## src/rtl/mul_responder_pkg.sv

```systemverilog
// Shared types, default sizes and the elaboration check helper for the
// sequential shift-add multiplier responder.
package mul_responder_pkg;

    typedef enum logic [1:0] {
        IDLE = 2'd0,
        BUSY = 2'd1,
        DONE = 2'd2
    } state_t;

    localparam int DEF_WIDTH = 64;
    localparam int DEF_BPC   = 1;
    localparam int DEF_ID_W  = 4;

    // Chunk size must be a supported power of two that tiles the operand exactly.
    function automatic bit legal_bpc(input int width, input int bpc);
        return ((bpc == 1) || (bpc == 2) || (bpc == 4) || (bpc == 8)) && ((width % bpc) == 0);
    endfunction

endpackage

```

## src/rtl/mul_responder_if.sv

```systemverilog
// Request/response bundle between a multiply requester (master) and the
// responder (slave). MUL_RESPONDER_HI_EN adds the upper product half.
interface mul_responder_if
    import mul_responder_pkg::*;
#(
    parameter int WIDTH = DEF_WIDTH,
    parameter int ID_W  = DEF_ID_W
);
    logic             req_valid;
    logic             req_ready;
    logic [WIDTH-1:0] req_a;
    logic [WIDTH-1:0] req_b;
    logic [ID_W-1:0]  req_id;
    logic             rsp_valid;
    logic             rsp_ready;
    logic [WIDTH-1:0] rsp_result;
`ifdef MUL_RESPONDER_HI_EN
    logic [WIDTH-1:0] rsp_result_hi;
`endif
    logic [ID_W-1:0]  rsp_id;

    modport master (
        output req_valid, req_a, req_b, req_id, rsp_ready,
`ifdef MUL_RESPONDER_HI_EN
        input  rsp_result_hi,
`endif
        input  req_ready, rsp_valid, rsp_result, rsp_id
    );

    modport slave (
        input  req_valid, req_a, req_b, req_id, rsp_ready,
`ifdef MUL_RESPONDER_HI_EN
        output rsp_result_hi,
`endif
        output req_ready, rsp_valid, rsp_result, rsp_id
    );

endinterface

```

## src/rtl/mul_responder_step.sv

```systemverilog
// One compute step of the shift-add multiplier: adds the partial products of
// a BPC-bit multiplier chunk into the accumulator (modulo 2^DW).
module mul_responder_step #(
    parameter int DW  = 64,
    parameter int BPC = 1
) (
    input  logic [DW-1:0]  acc,
    input  logic [DW-1:0]  a_shifted,
    input  logic [BPC-1:0] b_chunk,
    output logic [DW-1:0]  acc_next
);

    logic [DW-1:0] pp [BPC];

    generate
        for (genvar gi = 0; gi < BPC; gi++) begin : g_pp
            assign pp[gi] = b_chunk[gi] ? (a_shifted << gi) : '0;
        end
    endgenerate

    always_comb begin
        acc_next = acc;
        for (int i = 0; i < BPC; i++) begin
            acc_next = acc_next + pp[i];
        end
    end

endmodule

```

## src/rtl/mul_responder.sv

```systemverilog
// Sequential shift-add multiplier responder: accepts an operand pair, spends
// WIDTH/BITS_PER_CYCLE cycles accumulating, then holds the result until taken.
// Define MUL_RESPONDER_HI_EN to also return the upper half of the product.
module mul_responder
    import mul_responder_pkg::*;
#(
    parameter int WIDTH          = DEF_WIDTH,
    parameter int BITS_PER_CYCLE = DEF_BPC,
    parameter int ID_W           = DEF_ID_W
) (
    input  logic              clk,
    input  logic              rst_n,
    mul_responder_if.slave    bus,
    output logic              busy
);

    localparam int N     = WIDTH / BITS_PER_CYCLE;
    localparam int CNT_W = (N > 1) ? $clog2(N) : 1;
`ifdef MUL_RESPONDER_HI_EN
    localparam int DW = 2 * WIDTH;
`else
    localparam int DW = WIDTH;
`endif

    generate
        if (!legal_bpc(WIDTH, BITS_PER_CYCLE)) begin : g_bad_bpc
            $error("mul_responder: BITS_PER_CYCLE must be 1/2/4/8 and divide WIDTH");
        end
    endgenerate

    state_t           state_reg;
    logic [DW-1:0]    acc_reg;
    logic [DW-1:0]    a_sh_reg;
    logic [WIDTH-1:0] b_reg;
    logic [CNT_W-1:0] cnt_reg;
    logic [ID_W-1:0]  id_reg;
    logic [DW-1:0]    acc_next;
    logic             req_ready_int;
    logic             accept;

    mul_responder_step #(
        .DW  (DW),
        .BPC (BITS_PER_CYCLE)
    ) u_step (
        .acc       (acc_reg),
        .a_shifted (a_sh_reg),
        .b_chunk   (b_reg[BITS_PER_CYCLE-1:0]),
        .acc_next  (acc_next)
    );

    // In DONE a new request may be taken in the same cycle the result leaves.
    assign req_ready_int = (state_reg == IDLE) || ((state_reg == DONE) && bus.rsp_ready);
    assign accept        = bus.req_valid && req_ready_int;
    assign bus.req_ready = req_ready_int;
    assign busy          = (state_reg != IDLE);

    always_ff @(posedge clk or negedge rst_n) begin
        if (!rst_n) begin
            state_reg      <= IDLE;
            acc_reg        <= '0;
            a_sh_reg       <= '0;
            b_reg          <= '0;
            cnt_reg        <= '0;
            id_reg         <= '0;
            bus.rsp_valid  <= 1'b0;
            bus.rsp_result <= '0;
            bus.rsp_id     <= '0;
`ifdef MUL_RESPONDER_HI_EN
            bus.rsp_result_hi <= '0;
`endif
        end else begin
            case (state_reg)
                IDLE: ;
                BUSY: begin
                    acc_reg  <= acc_next;
                    a_sh_reg <= a_sh_reg << BITS_PER_CYCLE;
                    b_reg    <= b_reg >> BITS_PER_CYCLE;
                    if (cnt_reg == '0) begin
                        state_reg      <= DONE;
                        bus.rsp_valid  <= 1'b1;
                        bus.rsp_result <= acc_next[WIDTH-1:0];
                        bus.rsp_id     <= id_reg;
`ifdef MUL_RESPONDER_HI_EN
                        bus.rsp_result_hi <= acc_next[DW-1:WIDTH];
`endif
                    end else begin
                        cnt_reg <= cnt_reg - 1'b1;
                    end
                end
                DONE: begin
                    if (bus.rsp_ready) begin
                        bus.rsp_valid <= 1'b0;
                        state_reg     <= IDLE;
                    end
                end
                default: state_reg <= IDLE;
            endcase

            // A capture overrides the IDLE/DONE transition above.
            if (accept) begin
                state_reg <= BUSY;
                acc_reg   <= '0;
                a_sh_reg  <= DW'(bus.req_a);
                b_reg     <= bus.req_b;
                id_reg    <= bus.req_id;
                cnt_reg   <= CNT_W'(N - 1);
            end
        end
    end

endmodule

```

## src/flat_wrapper.sv

```systemverilog
// flat-port wrapper written by rule: the top's interface ports become plain ports
module mul_responder_flat import mul_responder_pkg::*;
#(
    parameter int WIDTH          = DEF_WIDTH,
    parameter int BITS_PER_CYCLE = DEF_BPC,
    parameter int ID_W           = DEF_ID_W
)
  (clk, rst_n, busy, bus_req_valid, bus_req_a, bus_req_b, bus_req_id, bus_rsp_ready, bus_req_ready, bus_rsp_valid, bus_rsp_result, bus_rsp_id);
  mul_responder_if #(.WIDTH(WIDTH), .ID_W(ID_W)) bus_i ();
  input  logic clk;
  input  logic rst_n;
  output logic busy;
  input wire logic [$bits(bus_i.req_valid)-1:0] bus_req_valid;
  input wire logic [$bits(bus_i.req_a)-1:0] bus_req_a;
  input wire logic [$bits(bus_i.req_b)-1:0] bus_req_b;
  input wire logic [$bits(bus_i.req_id)-1:0] bus_req_id;
  input wire logic [$bits(bus_i.rsp_ready)-1:0] bus_rsp_ready;
  output wire logic [$bits(bus_i.req_ready)-1:0] bus_req_ready;
  output wire logic [$bits(bus_i.rsp_valid)-1:0] bus_rsp_valid;
  output wire logic [$bits(bus_i.rsp_result)-1:0] bus_rsp_result;
  output wire logic [$bits(bus_i.rsp_id)-1:0] bus_rsp_id;
  assign bus_i.req_valid = bus_req_valid;
  assign bus_i.req_a = bus_req_a;
  assign bus_i.req_b = bus_req_b;
  assign bus_i.req_id = bus_req_id;
  assign bus_i.rsp_ready = bus_rsp_ready;
  assign bus_req_ready = bus_i.req_ready;
  assign bus_rsp_valid = bus_i.rsp_valid;
  assign bus_rsp_result = bus_i.rsp_result;
  assign bus_rsp_id = bus_i.rsp_id;
  mul_responder #(.WIDTH(WIDTH), .BITS_PER_CYCLE(BITS_PER_CYCLE), .ID_W(ID_W)) u_core (.clk(clk), .rst_n(rst_n), .bus(bus_i), .busy(busy));
endmodule
```

## config.mk

```make
export PLATFORM = asap7
export DESIGN_NAME = mul_responder_flat
export DESIGN_NICKNAME = d
export VERILOG_FILES = /design/src/rtl/mul_responder_pkg.sv /design/src/rtl/mul_responder_if.sv /design/src/rtl/mul_responder_step.sv /design/src/rtl/mul_responder.sv /design/src/flat_wrapper.sv
export SDC_FILE = /design/constraint.sdc
export NUM_CORES = 1
export LEC_CHECK = 0
export BUFFER_PORTS_ARGS = -buffer_cell BUFx2_ASAP7_75t_R
export CAP_MARGIN = 20
export CORE_MARGIN = 1.2
export CORE_UTILIZATION = 45
export CORNER = TC
export CTS_BUF_LIST = BUFx8_ASAP7_75t_R
export CTS_CLUSTER_DIAMETER = 40
export DETAILED_ROUTE_END_ITERATION = 10
export PLACE_DENSITY = 0.66
export SLEW_MARGIN = 10
export SYNTH_ARGS = -nofsm -noshare
export SYNTH_HDL_FRONTEND = slang
export SYNTH_SLANG_ARGS = --single-unit
export TNS_END_PERCENT = 20
```

## constraint.sdc

```tcl
# times in ps, capacitances in fF
create_clock -name clk -period 900 [get_ports clk]
set_input_delay 180 -clock clk [delete_from_list [all_inputs] [get_ports clk]]
set_output_delay 180 -clock clk [all_outputs]
set_load 10 [all_outputs]
```

**After elaboration in Yosys (flattened, before gate mapping)**

Cells that the tools add are included.

- Register bits after elaboration: 273
- Input bits: 136
- Output and inout bits: 71
- Logic and storage cells: 48

- Add/subtract/negate cells: 2
- Equal/unequal tests: 8
- Mux-type cells: 17
- Reductions and logical operators: 12

Operators with widths:

| kind | count |
|---|---|
| two-way mux 64 bit | 7 |
| adder 64 bit | 1 |
| two-way mux 6 bit | 3 |
| zero test 6 bit | 1 |
| two-way mux 2 bit | 3 |
| inequality test 2 x 1 -> 1 bit, second input constant | 3 |
| one-hot mux 2 bit (3 select lines) | 1 |
| AND reduction 3 bit | 2 |
| nonzero test 2 bit | 3 |
| subtractor 6 x 1 -> 6 bit, second input constant | 1 |
| AND reduction 2 bit | 2 |
| inequality test 3 x 1 -> 1 bit, second input constant | 1 |
| inequality test 3 x 2 -> 1 bit, second input constant | 1 |
| == test 2 x 1 -> 1 bit, second input constant | 1 |
| == test 2 bit, second input constant | 1 |
| logical AND 1 bit | 2 |
| zero test 2 bit | 1 |
| two-way mux 1 bit | 2 |
| inequality test 2 bit, second input constant | 1 |
| one-hot mux 1 bit (2 select lines) | 1 |
| logical OR 1 bit | 1 |

**Longest topological paths before layout**

Gate-level depths: netlist of run 1.

- Word-level depth: 6
- Depth in mapped cells: 20
- Depth with buffers taken out: 12

**Hierarchy**

A second synthesis of run 1 with hierarchy kept.

- Cells, all modules: 2455
- Area total of the unflattened synthesis: 313.689 um^2

Modules (own cells, without submodules):

| module | instances | cells each | area an instance (um^2) | sequential area each (um^2) |
|---|---|---|---|---|
| mul_responder | 1 | 1234 | 186.026 | 103.489 |
| mul_responder_step | 1 | 1221 | 127.662 | 0.000 |

**Worst setup path before layout of run 1**

Ideal clock, no wire load.

- Path type: reg2reg
- Start: reg u_core.b_reg[0]
- End: reg, netlist name u_core.bus.rsp_result[44]
- Setup time: 19.1 ps
- Arrival: 658.9 ps
- Required time: 880.9 ps
- Setup slack: 222.0 ps
- Stages on the path, launching flop included: 21
- Buffers on the path: 8
- Period minus slack after synthesis: 678.0 ps
- Path through: DFFASRHQNx1 -> BUFx6f -> BUFx12f -> BUFx3 -> BUFx2 -> BUFx2 -> BUFx2 -> BUFx2 -> BUFx2 -> OR2x2 -> FAx1 -> INVx1 -> OR4x1 -> OA21x2 -> AO31x2 -> OA211x2 -> OA211x2 -> OA21x2 -> XNOR2x2 -> XNOR2x1 -> AO21x1

- Word-level cells in the longest chain between the ends: 2

Ends and longest elaborated chain:

| item | line | RTL |
|---|---|---|
| from (decl) | mul_responder.sv:34 | `logic [WIDTH-1:0] b_reg;` |
| from (signal assigned) | mul_responder.sv:77 | `b_reg <= b_reg >> BITS_PER_CYCLE;` |
| from (signal assigned) | mul_responder.sv:104 | `b_reg <= bus.req_b;` |
| two-way mux 64 bit | mul_responder_step.sv:17 | `assign pp[gi] = b_chunk[gi] ? (a_shifted << gi) : '0;` |
| adder 64 bit | mul_responder_step.sv:24 | `acc_next = acc_next + pp[i];` |

No other way between the ends.
A chain may end at the register's enable or synchronous reset.

**Worst setup path in the final report of run 1**

- Start: reg u_core.b_reg[0]
- End: reg u_core.acc_reg[61]

- Word-level cells in the longest chain between the ends: 4

Ends and longest elaborated chain:

| item | line | RTL |
|---|---|---|
| two-way mux 64 bit | mul_responder_step.sv:17 |  |
| adder 64 bit | mul_responder_step.sv:24 |  |
| two-way mux 64 bit | mul_responder.sv:72 | `case (state_reg)` |
| two-way mux 64 bit | mul_responder.sv:100 | `if (accept) begin` |
| to (signal assigned) | mul_responder.sv:75 | `acc_reg <= acc_next;` |
| to (decl) | mul_responder.sv:32 | `logic [DW-1:0] acc_reg;` |

No other way between the ends. The select of a mux whose other input is x is not followed.

==> results.cfg, run 1 <==
[status]
outcome = finished, final reports clean

[sta]
rsz0062_at_grt = false
finalCritPeriodShare = 0.722
period_minus_slack_ps = 650
slew_headroom = 0.216
slew_violations = 0
tns_ps = 0
skew_ps = 6.68
worstMarginPinSlew_ps = 251
clock.fmax_mhz = 1540
hold_viol_final = 0
setup_viol = 0
holdWs_ps = 57.3

[cts]
insertion_delay_ps = 88
clk_pin_slew_ps = 15
ctsHoldBuffers = 0
cts_sinks = 273
cts_tree = built
cts.path.max_buffers = 3
cts_resized = 0
htree_num_levels = 2
cts_root_buf = BUFx8
numCtsBuffers = 38
cts_setup_buffers = 0

[floorplanning]
ios = 207
coreArea_um2 = 680
start_util = 0.458
die_w_um = 28.7
fp-row-count = 96
die_area_um2 = 824
die_h_um = 28.7

[place]
dp_cells = 2890
gp_congestion = 0.606
hpwl_um = 5680
portBuffers = 206

[cells_and_area]
antennaDiodeCount = 0
final_cells = 2961
fin_nets = 2833
fill_cells = 3563
drive_gt1_frac = 0.306
mostFrequentLayoutCells = INVx1, DFFASRHQNx1, TIEHIx1, AO21x1, BUFx2
final_common_cell = INVx1
area_growth_pct = 9.80

[flow_run]
timing.max_cap.violations = 0

[global_route]
grt-ovfl-total = 0
grt_usage = 0.114
grt_pass1_vias = 21900
grt_max_degree = 163
grt_pass1_wl_um = 12300

[synth]
yosysSeqAreaShare = 0.333
ys_types = 44
ys_ff_latch = 273
syn_inst = 2391
synth_area_leader_cell = DFFASRHQNx1
synthTopCellsByArea = DFFASRHQNx1, XNOR2x2, AO21x1
synth-main-ff-cell = DFFASRHQNx1
yosysWarnings = 1
postSynth.asyncResetShare = 1.00
netlist_area_um2 = 311
avgSynthCellArea_um2 = 0.130
yosysTopAreaCellShare = 0.333

[routing]
dr.pass1.iters = 4
detailroute.via_count = 25000
m2_length_um = 2970
dr_wl_m3_um = 3940
routed_wl_um = 8160
drc = 0
dr_wl_m4_um = 962
wl_per_cell_um = 2.75
ant_nets = 0
via_per_inst = 8.45
drt-initial-drc-count = 737

[setup_path]
r2r-start = u_core.b_reg[0]
cpMaxStageDelayCell = DFFASRHQNx1
path_buf_inv = 3
end_kind = register
critPathLaunchType = register
cp.arrival_ps = 710
critical_path.max_stage_delay_ps = 75
worstSetupPathType = register to register
crit_family = simple AND/OR/NAND/NOR gates
worst_r2r_endpoint = u_core.acc_reg[61]
crit_required_ps = 960
path_cells = BUFx6f, BUFx24, BUFx24, OR5x1, AO33x2, OR3x1, OR3x1, OA211x2, OR4x1, OA211x2, XNOR2x1, OAI22x1
r2r_cells = 12
r2r_setup_slack_ps = 250
cp_max_fo = 68

[power_and_ir_drop]
powerDensity_nw_per_um2 = 7770
finalPower_uw = 2650
leakage_uw = 0.252
ir_drop_mv = 2.51

[min_path]
hold_depth = 1
hold_path.class = register to register
hold_end = u_core.bus.rsp_result[10]
min_from = u_core.bus.rsp_result[10]
[cells by family after synthesis]
kind of cell / Yosys count / share of synthesized area
flops: 273 / 0.333
simple gates: 634 / 0.189
compound gates: 748 / 0.270
other cells: 1 / 0.000141
fa+ha+maj: 50 / 0.0213
buf+inv: 506 / 0.0946
xor+xnor: 179 / 0.0927
[per-layer routing]
metal,up-vias,share of wire,global-route usage
M7,-,0,0
M1,8838,-,-
M4,258,0.12,0.0310
M5,2,0.034,0.0269
M3,1898,0.48,0.228
M6,0,0.00037,0
M2,14000,0.36,0.274
[area by class of cell]
| type | count | area, µm² | share of cell area |
|---|---|---|---|
| Clock buffer | 46 | 8.05 | 0.0235 |
| Clock inverter | 18 | 1.44 | 0.00422 |
| Inverter | 270 | 11.9 | 0.0347 |
| Multi-Input combinational cell | 1611 | 178 | 0.522 |
| Sequential cell | 273 | 103 | 0.303 |
| Tap cell | 241 | 7.03 | 0.0206 |
| Tie cell | 273 | 11.9 | 0.0349 |
| Timing Repair Buffer | 229 | 19.7 | 0.0576 |
[per-stage QoR]
stage	worst slack, ps	area, µm²	util
after floorplan	222	323	-
after detailed placement	288	329	0.484
final	250	342	0.502
after CTS	285	339	0.498
after global placement	298	329	0.484
after global routing	257	342	0.502
[cells in the mapped netlist (3+ instances only)]
master and count:
NOR2x1 91, AOI21x1 52, NAND2x1 62, AO33x2 12, XOR2x2 9, NAND3x1 5, OR2x2 100, OA33x2 3
OA22x2 11, BUFx3 7, MAJx2 49, AO32x1 165, AO22x1 11, AND4x1 21, OR5x1 40, XNOR2x1 10
DFFASRHQNx1 273, AO221x1 13, AO211x2 11, INVx1 270, OA31x2 7, OR4x1 72, AO31x2 5, AND5x1 4
BUFx2 226, OA21x2 90, OAI22x1 31, OR3x1 122, OA211x2 28, OA221x2 4, AO21x1 259, NOR3x1 4
OAI21x1 40, XNOR2x2 160, AOI211x1 3, AND3x1 58, AND2x2 55
[worst reg2reg max path: cells and delay by family (launching register included)]
kind | cells | stage delay [ps]
XOR/XNOR | 1 | 29
flip-flops | 1 | 75
AND/OR/NAND/NOR | 4 | 195
AO/OA/AOI/OAI | 4 | 157
buffers and inverters | 3 | 168
[where the power goes]
group          leakage (µW)  switching (µW)  total [µW]  internal [µW]
Sequential           0.0446             247         752            505
Combinational         0.195             738        1580            839
Clock                0.0122             146         325            179
Total                 0.252            1130        2650           1520
[how the worst max path moves through the flow]
stage / startpoint / depth (start not counted) / end / slack [ps]
4_1_cts: u_core.b_reg[0] / 13 / u_core.bus.rsp_result[44] / 285
3_5_place_dp: u_core.b_reg[0] / 13 / u_core.acc_reg[48] / 288
3_3_place_gp: u_core.b_reg[0] / 13 / u_core.acc_reg[48] / 298
5_1_grt: u_core.b_reg[0] / 12 / u_core.acc_reg[61] / 257
6_report: u_core.b_reg[0] / 12 / u_core.acc_reg[61] / 250
2_1_floorplan: u_core.b_reg[0] / 20 / u_core.bus.rsp_result[44] / 222
No activity file was read; power rests on OpenSTA's default activity.
==> run 2, diff against run 1 <==
--- a/config.mk
+++ b/config.mk
@@ -13,7 +13,7 @@
 export CTS_BUF_LIST = BUFx8_ASAP7_75t_R
 export CTS_CLUSTER_DIAMETER = 40
 export DETAILED_ROUTE_END_ITERATION = 10
-export PLACE_DENSITY = 0.66
+export PLACE_DENSITY = 0.68
 export SLEW_MARGIN = 10
 export SYNTH_ARGS = -nofsm -noshare
 export SYNTH_HDL_FRONTEND = slang
==> constraint.sdc (replaced) <==
# times in ps, capacitances in fF
create_clock -name clk -period 580 [get_ports clk]
set_input_delay 116 -clock clk [delete_from_list [all_inputs] [get_ports clk]]
set_output_delay 116 -clock clk [all_outputs]
set_load 10 [all_outputs]
==> run 2 against run 1 <==
Largest cell class unchanged. Routed wire length decreased by 0.91%. Register-to-register slack got worse by 220 ps. Critical endpoint is now u_core.bus.rsp_result[44]. Via count about the same.
==> results.cfg, run 2 (same netlist as run 1, synthesis figures left out) <==
[cells_and_area]
antennaDiodeCount = 0
fin_nets = 2840
area_growth_pct = 9.52
final_common_cell = INVx1
drive_gt1_frac = 0.308
mostFrequentLayoutCells = INVx1, DFFASRHQNx1, TIEHIx1, AO21x1, BUFx2

[setup_path]
worstSetupPathType = register to register
critical_path.max_stage_delay_ps = 80
end_kind = register
path_buf_inv = 2
cp_max_fo = 31
r2r-start = u_core.b_reg[0]
crit_top_cell = OR3x1
startpoint = u_core.b_reg[0]
cpMaxStageDelayCell = DFFASRHQNx1
critPathLaunchType = register
crit_family = compound AO/OA/AOI/OAI gates
cp.arrival_ps = 618
path_cells = BUFx10, BUFx6f, OR5x1, AO33x2, OR3x1, OR3x1, OA211x2, OA21x2, XNOR2x2, XNOR2x1, AO21x1
crit_required_ps = 646

[power_and_ir_drop]
powerDensity_nw_per_um2 = 12000
leakage_uw = 0.248
ir_drop_mv = 3.53
finalPower_uw = 4100

[cts]
htree_num_levels = 2
cts_setup_buffers = 0
cts_resized = 0
cts_sinks = 273
insertion_delay_ps = 88
ctsHoldBuffers = 0
clk_pin_slew_ps = 15
cts.path.max_buffers = 3
numCtsBuffers = 38
cts_tree = built
cts_root_buf = BUFx8

[global_route]
grt_pass1_vias = 22200
grt_max_degree = 158
grt-ovfl-total = 0
grt_usage = 0.113
grt_pass1_wl_um = 12200

[floorplanning]
start_util = 0.458
coreArea_um2 = 680
fp-row-count = 96
die_area_um2 = 824
die_h_um = 28.7
ios = 207
die_w_um = 28.7

[routing]
drt-initial-drc-count = 843
drc = 0
via_per_inst = 8.42
detailroute.via_count = 25000
dr.pass1.iters = 4
wl_per_cell_um = 2.72
ant_nets = 0
routed_wl_um = 8080

[sta]
setup_viol = 0
period_minus_slack_ps = 552
slew_violations = 0
rsz0062_at_grt = false
holdWs_ps = 45.1
hold_viol_final = 0
clock.fmax_mhz = 1810
skew_ps = 7.85
tns_ps = 0
slew_headroom = 0.275
worstMarginPinSlew_ps = 232
finalCritPeriodShare = 0.952

[status]
outcome = finished, final reports clean

[flow_run]
timing.max_cap.violations = 0

[place]
gp_congestion = 0.593
hpwl_um = 5720
portBuffers = 206

[min_path]
hold_path.class = input port to async pin
-- run 2: final timing paths --
path,endpoint,slack [ps],cells after the start
max,u_core.bus.rsp_result[44],28,11
min,u_core.a_sh_reg[30],45,1
max reg2reg,u_core.bus.rsp_result[44],28,11
min reg2reg,u_core.bus.rsp_result[15],58,1
max in group asynchronous,u_core.cnt_reg[0],378,2
min in group clk,u_core.id_reg[0],50,2
-- run 2: cell type report --
class,count,area [µm²]
clock buffers,47,8.22
clock inverters,17,1.34
fillers,3596,339
inverters,270,11.9
multi-input cells,1611,178
flip-flops and latches,273,103
well taps,241,7.03
tie cells,273,11.9
repair buffers,236,18.7
-- run 2: stage by stage --
stage | std cells | setup WS [ps] | util | instance area, µm²
6_report | 2968 | 27.9 | 0.501 | 341
5_1_grt | 2968 | 26.1 | 0.501 | 341
3_5_place_dp | 2904 | 50.7 | 0.487 | 331
2_1_floorplan | 2663 | -5.47 | - | 324
3_3_place_gp | 2904 | 56.9 | 0.487 | 331
4_1_cts | 2968 | 48.6 | 0.501 | 341
-- run 2: metal layers --
layer / up-vias / routed length [µm] / track usage
M1: 8850 / - / -
M2: 14100 / 2850 / 0.266
M3: 1841 / 4000 / 0.232
M4: 214 / 989 / 0.0298
M5: 4 / 238 / 0.0228
M6: 0 / 4 / 0
M7: - / 0 / 0
-- run 2: report_power, final --
| group | internal [µW] | total, µW | switching, µW |
|---|---|---|---|
| registers | 784 | 1170 | 383 |
| clock network | 283 | 507 | 224 |
| logic | 1290 | 2430 | 1140 |
| total | 2350 | 4100 | 1750 |
==> run 3, diff against run 2 <==
==> constraint.sdc (replaced) <==
# times in ps, capacitances in fF
create_clock -name clk -period 580 [get_ports clk]
set_input_delay 87 -clock clk [delete_from_list [all_inputs] [get_ports clk]]
set_output_delay 87 -clock clk [all_outputs]
set_load 10 [all_outputs]
==> run 3 against run 2 <==
Non-clock buffer count grew 1. Combinational power is essentially flat. Largest cell class unchanged. Design area is essentially flat. Sequential share of layout area is essentially flat. Register-to-register slack gained 6 ps. Via count shrank 0.33%. Utilization is essentially flat. Power shrank 0.16%. Count of clock-buffer cells in the layout shrank 2. Setup slack gained 5.9 ps.
==> results.cfg, run 3 (same netlist as run 1, synthesis figures left out) <==
[cells_and_area]
final_cells = 2972
fin_util = 0.501
fin_nets = 2841
area_growth_pct = 9.45
fill_cells = 3628
drive_gt1_frac = 0.309
final_common_cell = INVx1
antennaDiodeCount = 0
mostFrequentLayoutCells = INVx1, DFFASRHQNx1, TIEHIx1, AO21x1, BUFx2

[cts]
ctsHoldBuffers = 0
cts_setup_buffers = 0
cts_tree = built
numCtsBuffers = 38
cts_root_buf = BUFx8
insertion_delay_ps = 87
cts_sinks = 273
cts_resized = 0
cts.path.max_buffers = 3
clk_pin_slew_ps = 16
htree_num_levels = 2

[setup_path]
startpoint = u_core.b_reg[0]
end_kind = register
cp.arrival_ps = 612
critPathCapture = u_core.acc_reg[51]
r2r_setup_slack_ps = 34
crit_required_ps = 646
worst_r2r_endpoint = u_core.acc_reg[51]
worstSetupPathType = register to register
r2r_cells = 11
critPathLaunchType = register
cp_max_fo = 29
r2r-start = u_core.b_reg[0]

[place]
portBuffers = 206
hpwl_um = 5690
gp_congestion = 0.593
dp_cells = 2905

[flow_run]
timing.max_cap.violations = 0

[routing]
routed_wl_um = 8020
ant_nets = 0
dr_wl_m4_um = 937
m2_length_um = 2910
drc = 0
dr.pass1.iters = 4
wl_per_cell_um = 2.70
dr_wl_m3_um = 3910
via_per_inst = 8.38
drt-initial-drc-count = 767
detailroute.via_count = 24900

[sta]
skew_ps = 6.12
hold_viol_final = 0
period_minus_slack_ps = 546
setup_viol = 0
holdWs_ps = 13.7
slew_headroom = 0.185
worstMarginPinSlew_ps = 261
clock.fmax_mhz = 1830
slew_violations = 0
rsz0062_at_grt = false
finalCritPeriodShare = 0.942
tns_ps = 0

[global_route]
grt_pass1_vias = 22000
grt_usage = 0.113
grt_max_degree = 158
grt_pass1_wl_um = 12200
grt-ovfl-total = 0

[floorplanning]
start_util = 0.458
die_w_um = 28.7
coreArea_um2 = 680
die_area_um2 = 824
die_h_um = 28.7
fp-row-count = 96
ios = 207

[power_and_ir_drop]
power_frac_comb = 0.593
ir_drop_mv = 4.13
p_int_uw = 2340
clkPwrFrac = 0.123
seqPwrFrac = 0.284
p_sw_frac = 0.428
leakage_uw = 0.248
switching_power_uw = 1760
powerDensity_nw_per_um2 = 12000

[min_path]
hold_path.class = input port to async pin

[status]
outcome = finished, final reports clean
run 3: cell type report:
cell class	count	area, µm²	share of cell area
sequential	273	103	0.304
inverter	270	11.9	0.0348
timing repair buffer	237	18.6	0.0546
tap	241	7.03	0.0206
clock buffer	45	7.87	0.0231
tie	273	11.9	0.0351
multi-input combinational	1611	178	0.523
clock inverter	22	1.62	0.00475
run 3: how the worst min path moves through the flow:
stage,start,to,depth (start not counted)
final,rst_n,u_core.a_sh_reg[28],1
after global routing,rst_n,u_core.a_sh_reg[28],1
after CTS,rst_n,u_core.a_sh_reg[28],1
after detailed placement,u_core.bus.rsp_result[8],u_core.bus.rsp_result[8],1
after global placement,u_core.bus.rsp_result[15],u_core.bus.rsp_result[15],1
after floorplan,u_core.bus.rsp_result[11],u_core.bus.rsp_result[11],1
run 3: power groups by stage:
stage | Combinational, µW | Sequential [µW] | Clock, µW
2_1_floorplan | 2530 | 874 | 0
3_3_place_gp | 2380 | 1160 | 0
3_5_place_dp | 2400 | 1170 | 0
4_1_cts | 2410 | 1160 | 507
5_1_grt | 2520 | 1190 | 528
6_report | 2430 | 1170 | 503
run 3: worst max-delay path, cell delays in order (launching register included):
cell and delay, ps:
DFFASRHQNx1 82, BUFx6f 36, BUFx3 52, OR5x1 62, AO33x2 58, OR3x1 40
OR2x2 28, OR2x2 24, OR3x1 29, OA211x2 37, XNOR2x2 31, AO32x1 24
run 3: stage by stage:
| stage | cell area, µm² | total power (µW) | setup WS (ps) |
|---|---|---|---|
| floorplan | 324 | 3400 | -5.47 |
| global placement | 331 | 3540 | 64.2 |
| detailed placement | 331 | 3570 | 57.0 |
| CTS | 341 | 4080 | 51.3 |
| global route | 341 | 4230 | 30.7 |
| finish | 341 | 4100 | 33.8 |
run 3: per-layer routing:
| metal | part of all wire | vias up | global-route usage |
|---|---|---|---|
| M1 | - | 8857 | - |
| M2 | 0.36 | 14000 | 0.270 |
| M3 | 0.49 | 1862 | 0.226 |
| M4 | 0.12 | 221 | 0.0293 |
| M5 | 0.033 | 2 | 0.0253 |
| M6 | 0.00037 | 0 | 0 |
| M7 | 0 | - | 0 |
